### src/rtl/counter_key_ctrl.sv
// Key front-end for the up/down counter: sync, debounce, run/stop/clear FSM, tick divider.
// Optional: define LONG_PRESS_CLR_EN to make a long run-key hold inject a clear.
module counter_key_ctrl #(
  parameter int DEB_CYCLES  = 20,
  parameter int TICK_DIV    = 50,
  parameter int CLR_HOLD    = 4,
  parameter int LONG_CYCLES = 100
) (
  input  logic clk,
  input  logic clr,
  input  logic key_run_n,
  input  logic key_clr_n,
  output logic stop_n,
  output logic clr_n,
  output logic tick,
  output logic slow_clk
);

  localparam int DW = $clog2(DEB_CYCLES + 1);
  localparam int TW = $clog2(TICK_DIV);
  localparam int HW = (CLR_HOLD > 1) ? $clog2(CLR_HOLD) : 1;

  typedef enum logic [1:0] {
    S_IDLE,
    S_RUN,
    S_CLR
  } state_t;

  // index 0 = run key, index 1 = clear key
  logic [1:0]    r_sync0;
  logic [1:0]    r_sync1;
  logic [1:0]    r_deb;
  logic [1:0]    r_deb_d;
  logic [DW-1:0] r_cnt [2];
  logic [1:0]    w_press;
  logic          w_clr_ev;

  state_t        r_state;
  logic [HW-1:0] r_hold;
  logic          r_stop_n;
  logic          r_clr_n;
  logic [TW-1:0] r_div;
  logic          r_tick;
  logic          r_slow;

  always_ff @(posedge clk) begin
    if (clr) begin
      r_sync0 <= 2'b11;
      r_sync1 <= 2'b11;
    end else begin
      r_sync0 <= {key_clr_n, key_run_n};
      r_sync1 <= r_sync0;
    end
  end

  always_ff @(posedge clk) begin
    if (clr) begin
      r_deb   <= 2'b11;
      r_deb_d <= 2'b11;
      r_cnt[0] <= '0;
      r_cnt[1] <= '0;
    end else begin
      r_deb_d <= r_deb;
      for (int k = 0; k < 2; k++) begin
        if (r_sync1[k] == r_deb[k]) begin
          r_cnt[k] <= '0;
        end else if (r_cnt[k] == DW'(DEB_CYCLES - 1)) begin
          r_deb[k] <= r_sync1[k];
          r_cnt[k] <= '0;
        end else begin
          r_cnt[k] <= r_cnt[k] + DW'(1);
        end
      end
    end
  end

  assign w_press = r_deb_d & ~r_deb;

`ifdef LONG_PRESS_CLR_EN
  localparam int LW = $clog2(LONG_CYCLES + 1);

  logic [LW-1:0] r_long;
  logic          r_long_press;

  // saturates at LONG_CYCLES so one hold fires once
  always_ff @(posedge clk) begin
    if (clr) begin
      r_long       <= '0;
      r_long_press <= 1'b0;
    end else begin
      r_long_press <= !r_deb[0] &&
        (r_long == LW'(LONG_CYCLES - 1));
      if (r_deb[0])
        r_long <= '0;
      else if (r_long != LW'(LONG_CYCLES))
        r_long <= r_long + LW'(1);
    end
  end

  assign w_clr_ev = w_press[1] | r_long_press;
`else
  logic w_unused_long;
  assign w_unused_long = (LONG_CYCLES > 0);
  assign w_clr_ev = w_press[1];
`endif

  always_ff @(posedge clk) begin
    if (clr) begin
      r_state  <= S_CLR;
      r_hold   <= HW'(CLR_HOLD - 1);
      r_stop_n <= 1'b0;
      r_clr_n  <= 1'b0;
    end else if (w_clr_ev) begin
      r_state  <= S_CLR;
      r_hold   <= HW'(CLR_HOLD - 1);
      r_stop_n <= 1'b0;
      r_clr_n  <= 1'b0;
    end else begin
      unique case (r_state)
        S_IDLE: begin
          if (w_press[0]) begin
            r_state  <= S_RUN;
            r_stop_n <= 1'b1;
          end
        end
        S_RUN: begin
          if (w_press[0]) begin
            r_state  <= S_IDLE;
            r_stop_n <= 1'b0;
          end
        end
        S_CLR: begin
          if (r_hold == '0) begin
            r_state <= S_IDLE;
            r_clr_n <= 1'b1;
          end else begin
            r_hold <= r_hold - HW'(1);
          end
        end
        default: begin
          r_state  <= S_CLR;
          r_hold   <= HW'(CLR_HOLD - 1);
          r_stop_n <= 1'b0;
          r_clr_n  <= 1'b0;
        end
      endcase
    end
  end

  // divider keeps wrapping on a leaving edge; only the tick is dropped
  always_ff @(posedge clk) begin
    if (clr || w_clr_ev || r_state == S_CLR) begin
      r_div  <= '0;
      r_slow <= 1'b0;
      r_tick <= 1'b0;
    end else if (r_state == S_RUN) begin
      r_tick <= 1'b0;
      if (r_div == TW'(TICK_DIV - 1)) begin
        r_div <= '0;
        if (!w_press[0]) begin
          r_tick <= 1'b1;
          r_slow <= ~r_slow;
        end
      end else begin
        r_div <= r_div + TW'(1);
      end
    end else begin
      r_tick <= 1'b0;
    end
  end

  assign stop_n   = r_stop_n;
  assign clr_n    = r_clr_n;
  assign tick     = r_tick;
  assign slow_clk = r_slow;

endmodule

### config.mk
export PLATFORM = asap7
export DESIGN_NAME = counter_key_ctrl
export DESIGN_NICKNAME = d
export VERILOG_FILES = /design/src/rtl/counter_key_ctrl.sv
export SDC_FILE = /design/constraint.sdc
export NUM_CORES = 1
export LEC_CHECK = 0
export BUFFER_PORTS_ARGS = -buffer_cell BUFx2_ASAP7_75t_R
export CORE_MARGIN = 1
export CORE_UTILIZATION = 59
export CORNER = TC
export DETAILED_ROUTE_END_ITERATION = 6
export PLACE_DENSITY = 0.89
export SLEW_MARGIN = 20
export SYNTH_ARGS = -nofsm -noshare
export SYNTH_HDL_FRONTEND = slang
export SYNTH_SLANG_ARGS = --single-unit
### constraint.sdc
# times in ps, capacitances in fF
create_clock -name clk -period 275 [get_ports clk]
set_clock_uncertainty 5 [all_clocks]
set_input_delay 0 -clock clk [delete_from_list [all_inputs] [get_ports clk]]
set_output_delay 0 -clock clk [all_outputs]
set_load 5 [all_outputs]
==> results of run 1 <==
routing by layer:
metal	part of all wire, %	GRT usage, %	routed length [µm]
M2	38	12.12	102
M3	54	13.53	145
M4	6.6	2.873	18
M5	1.8	2.361	5
M6	0	0	0
M7	0	0	0
per-stage QoR:
| stage | worst slack, ps | total power, mW | utilization (%) | hold slack (ps) |
|---|---|---|---|---|
| final | 41.45 | 0.2806 | 74.62 | 12.08 |
| after global routing | 32.75 | 0.2860 | 74.62 | 8.413 |
| after CTS | 42.67 | 0.2808 | 74.62 | 10.50 |
| after detailed placement | 44.87 | 0.1641 | 68.95 | 21.93 |
| after global placement | 48.31 | 0.1637 | 68.95 | 21.53 |
| after floorplan | 57.86 | 0.1620 | - | 5.124 |
power breakdown:
| group | switching, mW | internal [mW] | total, mW |
|---|---|---|---|
| Combinational | 0.00751 | 0.00929 | 0.0168 |
| Sequential | 0.00341 | 0.140 | 0.143 |
| Clock | 0.0492 | 0.0711 | 0.120 |
| Total | 0.0601 | 0.220 | 0.281 |
logic make-up after synthesis:
| group | synth area share [%] |
|---|---|
| xor gates and xnor gates | 9.125 |
| and+or+nand+nor | 24.68 |
| AOI/OAI and AO/OA | 13.01 |
| DFF | 47.87 |
| buffers and inverters | 5.310 |
state kept, by name (all words and copies together), names as in the netlist:
name	count
clr_n	1
r_cnt	10
r_deb	2
r_deb_d	2
r_div	6
r_hold	2
r_state	2
r_sync0	2
r_sync1	2
slow_clk	1
stop_n	1
tick	1
layout make-up:
cell class / count / share of cell area (%)
Clock buffer: 7 / 4.403
Clock inverter: 1 / 0.3191
Inverter: 17 / 3.510
Multi-Input combinational cell: 87 / 39.95
Sequential cell: 32 / 40.84
Tap cell: 40 / 5.105
Timing Repair Buffer: 18 / 5.871
how the worst min path moves through the flow:
stage               cells after the start  slack, ps          to  startpoint
global route                            5          8  r_sync0[0]   key_run_n
CTS                                     5         11  r_sync0[0]   key_run_n
finish                                  5         12  r_sync0[1]   key_clr_n
global placement                        2         22  r_sync0[0]   key_run_n
floorplan                               1          5  r_sync0[0]   key_run_n
detailed placement                      2         22  r_sync0[1]   key_clr_n
cells in the mapped netlist, types with 2 or more instances:
master	number	area share (%)
AND2x2	7	3.1
AND3x1	13	5.8
AND4x1	2	1.0
AO21x1	6	2.7
AOI21x1	2	1.2
BUFx2	2	0.75
DFFHQNx1	32	48
INVx1	15	3.4
NAND2x1	11	4.9
NOR2x1	4	1.8
OA211x2	4	2.4
OA21x2	4	2.1
OAI21x1	6	3.6
OR2x2	4	1.8
OR3x1	5	2.2
OR4x1	3	1.6
XNOR2x2	4	3.3
XOR2x2	6	4.9
worst reg2reg max path, stage by stage, from the launching register on:
cell and delay [ps]:
DFFHQNx1 94, INVx4 22, OR4x2 55, OAI21x1 16, AND3x2 29
==> run metrics, run 1 <==
Rows 20; number of synthesized register bits 32; worst-path cell chain INVx4 > OR4x2 > OAI21x1 > AND3x2; antenna diode count 0; post-CTS setup buffers 0; library cells used by synthesis 27; Pwr per Cell Area 12280 nW/µm²; reg-to-reg critical path startpoint r_state[1]; setup tns final 0 ps; Initial Util 63.67%; Area growth, synth to finish 17.21%; crit path max-delay cell type DFFHQNx1; Final Hold Fails 0; most common cell after layout, fill and taps aside DFFHQNx1; Die Y 7.748 µm; RSZ-0062 raised after global routing false; die area 60.03 µm²; commonest non-fill, non-tap cells in the layout DFFHQNx1 (32), BUFx2 (21), INVx1 (15); Antenna Violating Nets Remaining 0; number of global-route vias before repair 1164; Setup CP Type reg2reg; CTS tree built; first-pass GRT wire length 477 µm; Area after DPL 21.11 µm²; Slew Limit Fails 0; CP top delay family flip-flops; worst relative slew slack 71.26%; Leak 20.76 nW; dpl hpwl 199.5 µm; cell total after placement 185; fin crit period 233.5 ps; Post-Syn Area per Cell 0.1402 µm²; yosys warns 1; syn_nets 143; wire per inst 1.342 µm; overall routing resource usage 6.339%; crit-path max FO 10; # DRC 0; Final #Nets 165; Worst setup SP type register; r2r setup slk 41 ps; crit path DAT 267 ps; I/O Pins 8; post_cts resized 0; CP bufs+invs 1; vias post-DR 1157; Max Root-Sink Buffers 2; Initial DRC Count 53; Tightest Pin Transition 91.97 ps; Max IR drop VDD 0.01036 V; final worst-path cycle share 84.93%; CTS sink count 32; Mapped Area 19.49 µm²; ys async rst share 0%; first drt pass iteration count 4; vias per cell 5.728; Reg2Reg Depth 4; Sequential Area 9.331 µm²; final instance area 22.85 µm²; clk slew on worst S/H paths 32 ps; CTS Hold Bufs 9; CP Data Required Time 309 ps; Remaining Overflow, GRT 0; Max-Cap Viols 0; CTS buffer count 5; Levels on crit path 4; worst setup path endpoint r_div[5]; largest net degree at the start of global routing 12; Placer Congestion 0.4720; post-route insts no fill 202; Die Wd 7.748 µm; multi-input logic area 9.127 µm²; CTS Root Cell BUFx2; status complete, no violations; Worst path max stage delay 94 ps; Post-Synthesis Cells 139; Core Region 30.62 µm²; H-tree Lvls 2; worst setup path startpoint r_state[1]; # port buffers 7; Critical Path Sink Type register; Max Fclk 4282 MHz; latest clock arrival within the worst-skew pair 51 ps; Hold Crit Class in2reg; Filler Cell Count 132; Seq/Total Area, Yosys 47.87%; R2R Path End r_div[5]; Total Wirelength 271 µm; final setup violating endpoints 0; share of cells above drive strength 1 36.42%; Synth Flop Type DFFHQNx1
Note: power is estimated with default switching activity, not from simulation.
==> inputs of run 2 (changes only) <==
ABC_AREA = 1   (was default)
CORE_UTILIZATION = 60   (was 59)
PLACE_DENSITY = 0.9   (was 0.89)
clock period = 244 ps   (was 275 ps; I/O delays follow)
==> run metrics, run 2 <==
Max-Cap Viols 0; die area 65.82 µm²; Pwr per Cell Area 12180 nW/µm²; CTS tree built; Post-Syn Area per Cell 0.1343 µm²; Worst setup SP type register; share of cells above drive strength 1 32.29%; # port buffers 7; status complete, no violations; CP top delay family simple AND/OR/NAND/NOR gates; Final Hold Fails 0; Leak 22.86 nW; crit path max-delay cell type DFFHQNx1; number of synthesized register bits 32; share of the synthesized area in the top cell type 41.61%; Power Internal 246.5 µW; Layout Utilization 72.12%; Post-Synthesis Cells 167; Max Fclk 4458 MHz; Hold Crit Class in2reg; Antenna Violating Nets Remaining 0; Worst path max stage delay 78 ps; commonest cells in the synthesized netlist DFFHQNx1 (32), NAND2x1 (30), INVx1 (19); most common cell after layout, fill and taps aside DFFHQNx1; Power Total 315.6 µW; first drt pass iteration count 4; library cells used by synthesis 27; Final WS setup 19.69 ps; dominant cell type by area after synthesis DFFHQNx1; ranking of synthesized cells by area DFFHQNx1 (42%), NAND2x1 (12%), AOI21x1 (6.8%); crit path DAT 260 ps; RSZ-0062 raised after global routing false; DP Worst Slack 19.45 ps; antenna diode count 0; # DRC 0; post-route insts no fill 236; Placer Congestion 0.4907; clk slew on worst S/H paths 33 ps; number of global-route vias before repair 1290; crit-path max FO 7; Core Region 35.93 µm²; Critical Path Sink Type register; final setup violating endpoints 0; Max IR drop VDD 0.004845 V; Initial DRC Count 21; CTS buffer count 5; max reg flops 10; setup tns final 0 ps; post-CTS setup buffers 0; Net Sw Power 69.05 µW; final instance area 25.91 µm²; fin crit period 224.3 ps; Tightest Pin Transition 70.34 ps; Most flops, register r_cnt; Seq/Total Area, Yosys 41.61%; dpl hpwl 215.4 µm; worst relative slew slack 78.02%; final worst-path cycle share 91.93%; Total Wirelength 271 µm; I/O Pins 8; syn_nets 171; Area growth, synth to finish 15.54%; sequential power share 51.0%; Setup CP Type reg2reg; wire per inst 1.148 µm; Final #Nets 195; Die Y 8.113 µm; top-count cell post-synth DFFHQNx1; CP Data Required Time 280 ps; largest registers r_cnt x10, r_div x6; worst-path cell chain INVx4 > NOR2x2 > NAND2x2 > NOR2x2 > NOR2x2 > AND3x4; Remaining Overflow, GRT 0; H-tree Lvls 2; commonest non-fill, non-tap cells in the layout DFFHQNx1 (32), NAND2x1 (30), BUFx2 (22); Slew Limit Fails 0; ys async rst share 0%; Die Wd 8.113 µm; Area after DPL 24.10 µm²; cell total after placement 218; overall routing resource usage 5.680%; vias post-DR 1297; largest net degree at the start of global routing 12; r2r setup slk 20 ps; combinational power share 6.0%; Rows 22; first-pass GRT wire length 492 µm; Sw Ratio 21.88%; CP bufs+invs 1; CTS Root Cell BUFx2; Mapped Area 22.42 µm²; clock share of power 43.0%; CTS sink count 32; Max Root-Sink Buffers 2; vias per cell 5.496; most used cell along the critical path NOR2x2; Hold Slack 11.19 ps; Initial Util 62.42%; Synth Flop Type DFFHQNx1; latest clock arrival within the worst-skew pair 52 ps; yosys warns 1
-- run 2: changes by cell type after synthesis, sizes merged, moves of 3 or more --
cell / previous run / this run
OA211: 4 / 0
NOR2: 4 / 16
INV: 17 / 25
AOI21: 2 / 13
NAND2: 11 / 35
XNOR2: 5 / 0
AND3: 14 / 10
OR4: 4 / 0
XOR2: 6 / 3
-- run 2: area by class of cell --
class / instances / area, µm²
repair buffers: 19 / 1.414
clock inverters: 1 / 0.07290
clock buffers: 7 / 1.006
well taps: 44 / 1.283
inverters: 25 / 1.268
fillers: 163 / 10.02
flip-flops and latches: 32 / 9.331
multi-input cells: 108 / 11.53
-- run 2: power groups by stage --
stage	combinational (mW)	sequential (mW)	clock, mW
after global placement	0.0163	0.168	0
after floorplan	0.0141	0.167	0
after global routing	0.0199	0.161	0.141
final	0.0190	0.161	0.136
after detailed placement	0.0166	0.168	0
after CTS	0.0191	0.161	0.137
-- run 2: per-layer routing --
layer / GRT usage, % / routed length (µm) / share of wire (%) / vias up
M1: - / - / - / 570
M2: 10.97 / 103 / 38 / 691
M3: 12.16 / 143 / 53 / 28
M6: 0 / 0 / 0 / 0
M4: 2.934 / 19 / 7.0 / 8
M7: 0 / 0 / 0 / -
M5: 1.573 / 4 / 1.5 / 0
-- run 2: worst paths after layout --
| check | from | end | cells after the start |
|---|---|---|---|
| setup / recovery | r_state[1] | r_div[1] | 6 |
| hold / removal | key_clr_n | r_sync0[1] | 5 |
| setup reg to reg | r_state[1] | r_div[1] | 6 |
| hold reg to reg | r_sync0[0] | r_sync1[0] | 1 |
-- run 2: logic make-up (layout without fill, tap and decap cells) --
family	count (synthesis)	in the layout	synth area share [%]
AND/OR/NAND/NOR	75	75	34.20
XOR/XNOR	3	3	2.146
flip-flops	32	32	41.61
buffers and inverters	27	52	6.957
AO/OA/AOI/OAI	30	30	15.08
-- run 2: what timing repair did --
action,CTS,global route
resized for setup,0,0
endpoints found under the hold margin,12,0
hold buffers,10,0
-- run 2: worst register-to-register path, delay by kind of cell, from the launching register on --
| kind | cells | stage delay [ps] |
|---|---|---|
| buf+inv | 1 | 25 |
| flops | 1 | 78 |
| simple gates | 5 | 106 |
==> inputs of run 3 (changes only) <==
BUFFER_PORTS_ARGS = default   (was -buffer_cell BUFx2_ASAP7_75t_R)
CORE_UTILIZATION = 62   (was 60)
DONT_BUFFER_PORTS = 1   (was default)
==> run metrics, run 3 (same netlist as run 2, synthesis figures left out) <==
wire per inst 1.302 µm; commonest non-fill, non-tap cells in the layout DFFHQNx1 (32), NAND2x1 (30), BUFx2 (21); Hold Crit Class in2reg; largest net degree at the start of global routing 10; post-CTS setup buffers 0; Hold Slack 15.29 ps; CTS sink count 32; setup tns final 0 ps; Core Region 33.68 µm²; R2R Path End r_div[4]; final worst-path cycle share 88.07%; crit-path max FO 4; Leak 21.83 nW; min-delay src key_clr_n; Max IR drop VDD 0.003808 V; Setup CP Type reg2reg; number of global-route vias before repair 1381; RSZ-0062 raised after global routing false; Filler Cell Count 162; Final Hold Fails 0; clk slew on worst S/H paths 29 ps; max reg flops 10; crit path max-delay cell type DFFHQNx1; CP Data Required Time 279 ps; antenna diode count 0; I/O Pins 8; die area 64.21 µm²; H-tree Lvls 2; Placer Congestion 0.4725; overall routing resource usage 6.566%; worst relative slew slack 78.15%; Antenna Violating Nets Remaining 0; Sequential Area 9.331 µm²; multi-input logic area 11.53 µm²; Most flops, register r_cnt; Min-Delay Path Depth 5; Max-Cap Viols 0; Max Root-Sink Buffers 2; worst-path cell chain NOR2x2 > NAND2x2 > NOR2x2 > NOR2x2 > AND3x4; Worst path max stage delay 83 ps; CTS Hold Bufs 14; vias per cell 5.578; Critical Path Sink Type register; # port buffers 0; final setup violating endpoints 0; post_cts resized 0; most common cell after layout, fill and taps aside DFFHQNx1; status complete, no violations; Remaining Overflow, GRT 0; largest registers r_cnt x10, r_div x6; Die Y 8.013 µm; Max Fclk 4653 MHz; Tightest Pin Transition 69.92 ps; fin crit period 214.9 ps; most used cell along the critical path NOR2x2; Total Wirelength 302 µm; dpl hpwl 221.6 µm; r2r setup slk 29 ps; Die Wd 8.013 µm; Rows 21; CTS tree built; Initial DRC Count 15; first drt pass iteration count 2; Reg2Reg Depth 5; Worst setup SP type register; latest clock arrival within the worst-skew pair 51 ps; Final #Nets 193; Worst Hold End r_sync0[1]; Area growth, synth to finish 12.68%; reg-to-reg critical path startpoint r_state[0]; CTS buffer count 5; crit path DAT 250 ps; Initial Util 66.58%; Slew Limit Fails 0; vias post-DR 1294; first-pass GRT wire length 541 µm; Layout Utilization 75.02%; Pwr per Cell Area 10580 nW/µm²; # DRC 0; CTS Root Cell BUFx2; share of cells above drive strength 1 31.58%
==> run 3: changes by cell type in the layout (fill, tap and decap cells not counted), sizes merged <==
cell | previous run | this run
INV | 26 | 25
BUF | 26 | 25
==> run 3: per-layer routing <==
| metal | routed length, µm | vias up | global-route usage, % |
|---|---|---|---|
| M1 | - | 566 | - |
| M2 | 108 | 693 | 11.51 |
| M3 | 174 | 24 | 14.96 |
| M4 | 12 | 11 | 2.828 |
| M5 | 7 | 0 | 2.567 |
| M6 | 0 | 0 | 0 |
| M7 | 0 | - | 0 |
==> run 3: worst max-delay path: cells and delay by family (launching register included) <==
family | cells | cell delay (ps)
flip-flops | 1 | 83
AND/OR/NAND/NOR | 5 | 115
==> run 3: report_power, final <==
part | internal (mW) | switching [mW]
clock | 0.0362 | 0.0507
sequential | 0.158 | 0.00274
combinational | 0.00879 | 0.0110
==> run 3: metrics by stage <==
stage	power (mW)	cell area, µm²	cells	setup WS (ps)
floorplan	0.1814	22.42	167	31.76
global route	0.2735	25.27	232	18.83
finish	0.2673	25.27	232	29.10
CTS	0.2665	25.27	232	26.54
detailed placement	0.1833	23.62	210	26.88
global placement	0.1828	23.62	210	31.66
==> run 3: area by class of cell <==
| cell class | count | area share, % |
|---|---|---|
| clock buffer | 8 | 2.481 |
| inverter | 25 | 5.020 |
| multi-input combinational | 108 | 45.64 |
| sequential | 32 | 36.93 |
| tap | 42 | 4.847 |
| timing repair buffer | 17 | 5.078 |
==> run 3: worst max-delay path by stage <==
stage	end	slack (ps)	start
2_1_floorplan	r_div[1]	32	r_state[1]
3_3_place_gp	r_div[1]	32	r_state[0]
6_report	r_div[4]	29	r_state[0]
3_5_place_dp	r_div[1]	27	r_state[0]
4_1_cts	r_div[4]	27	r_state[0]
5_1_grt	r_div[1]	19	r_state[0]
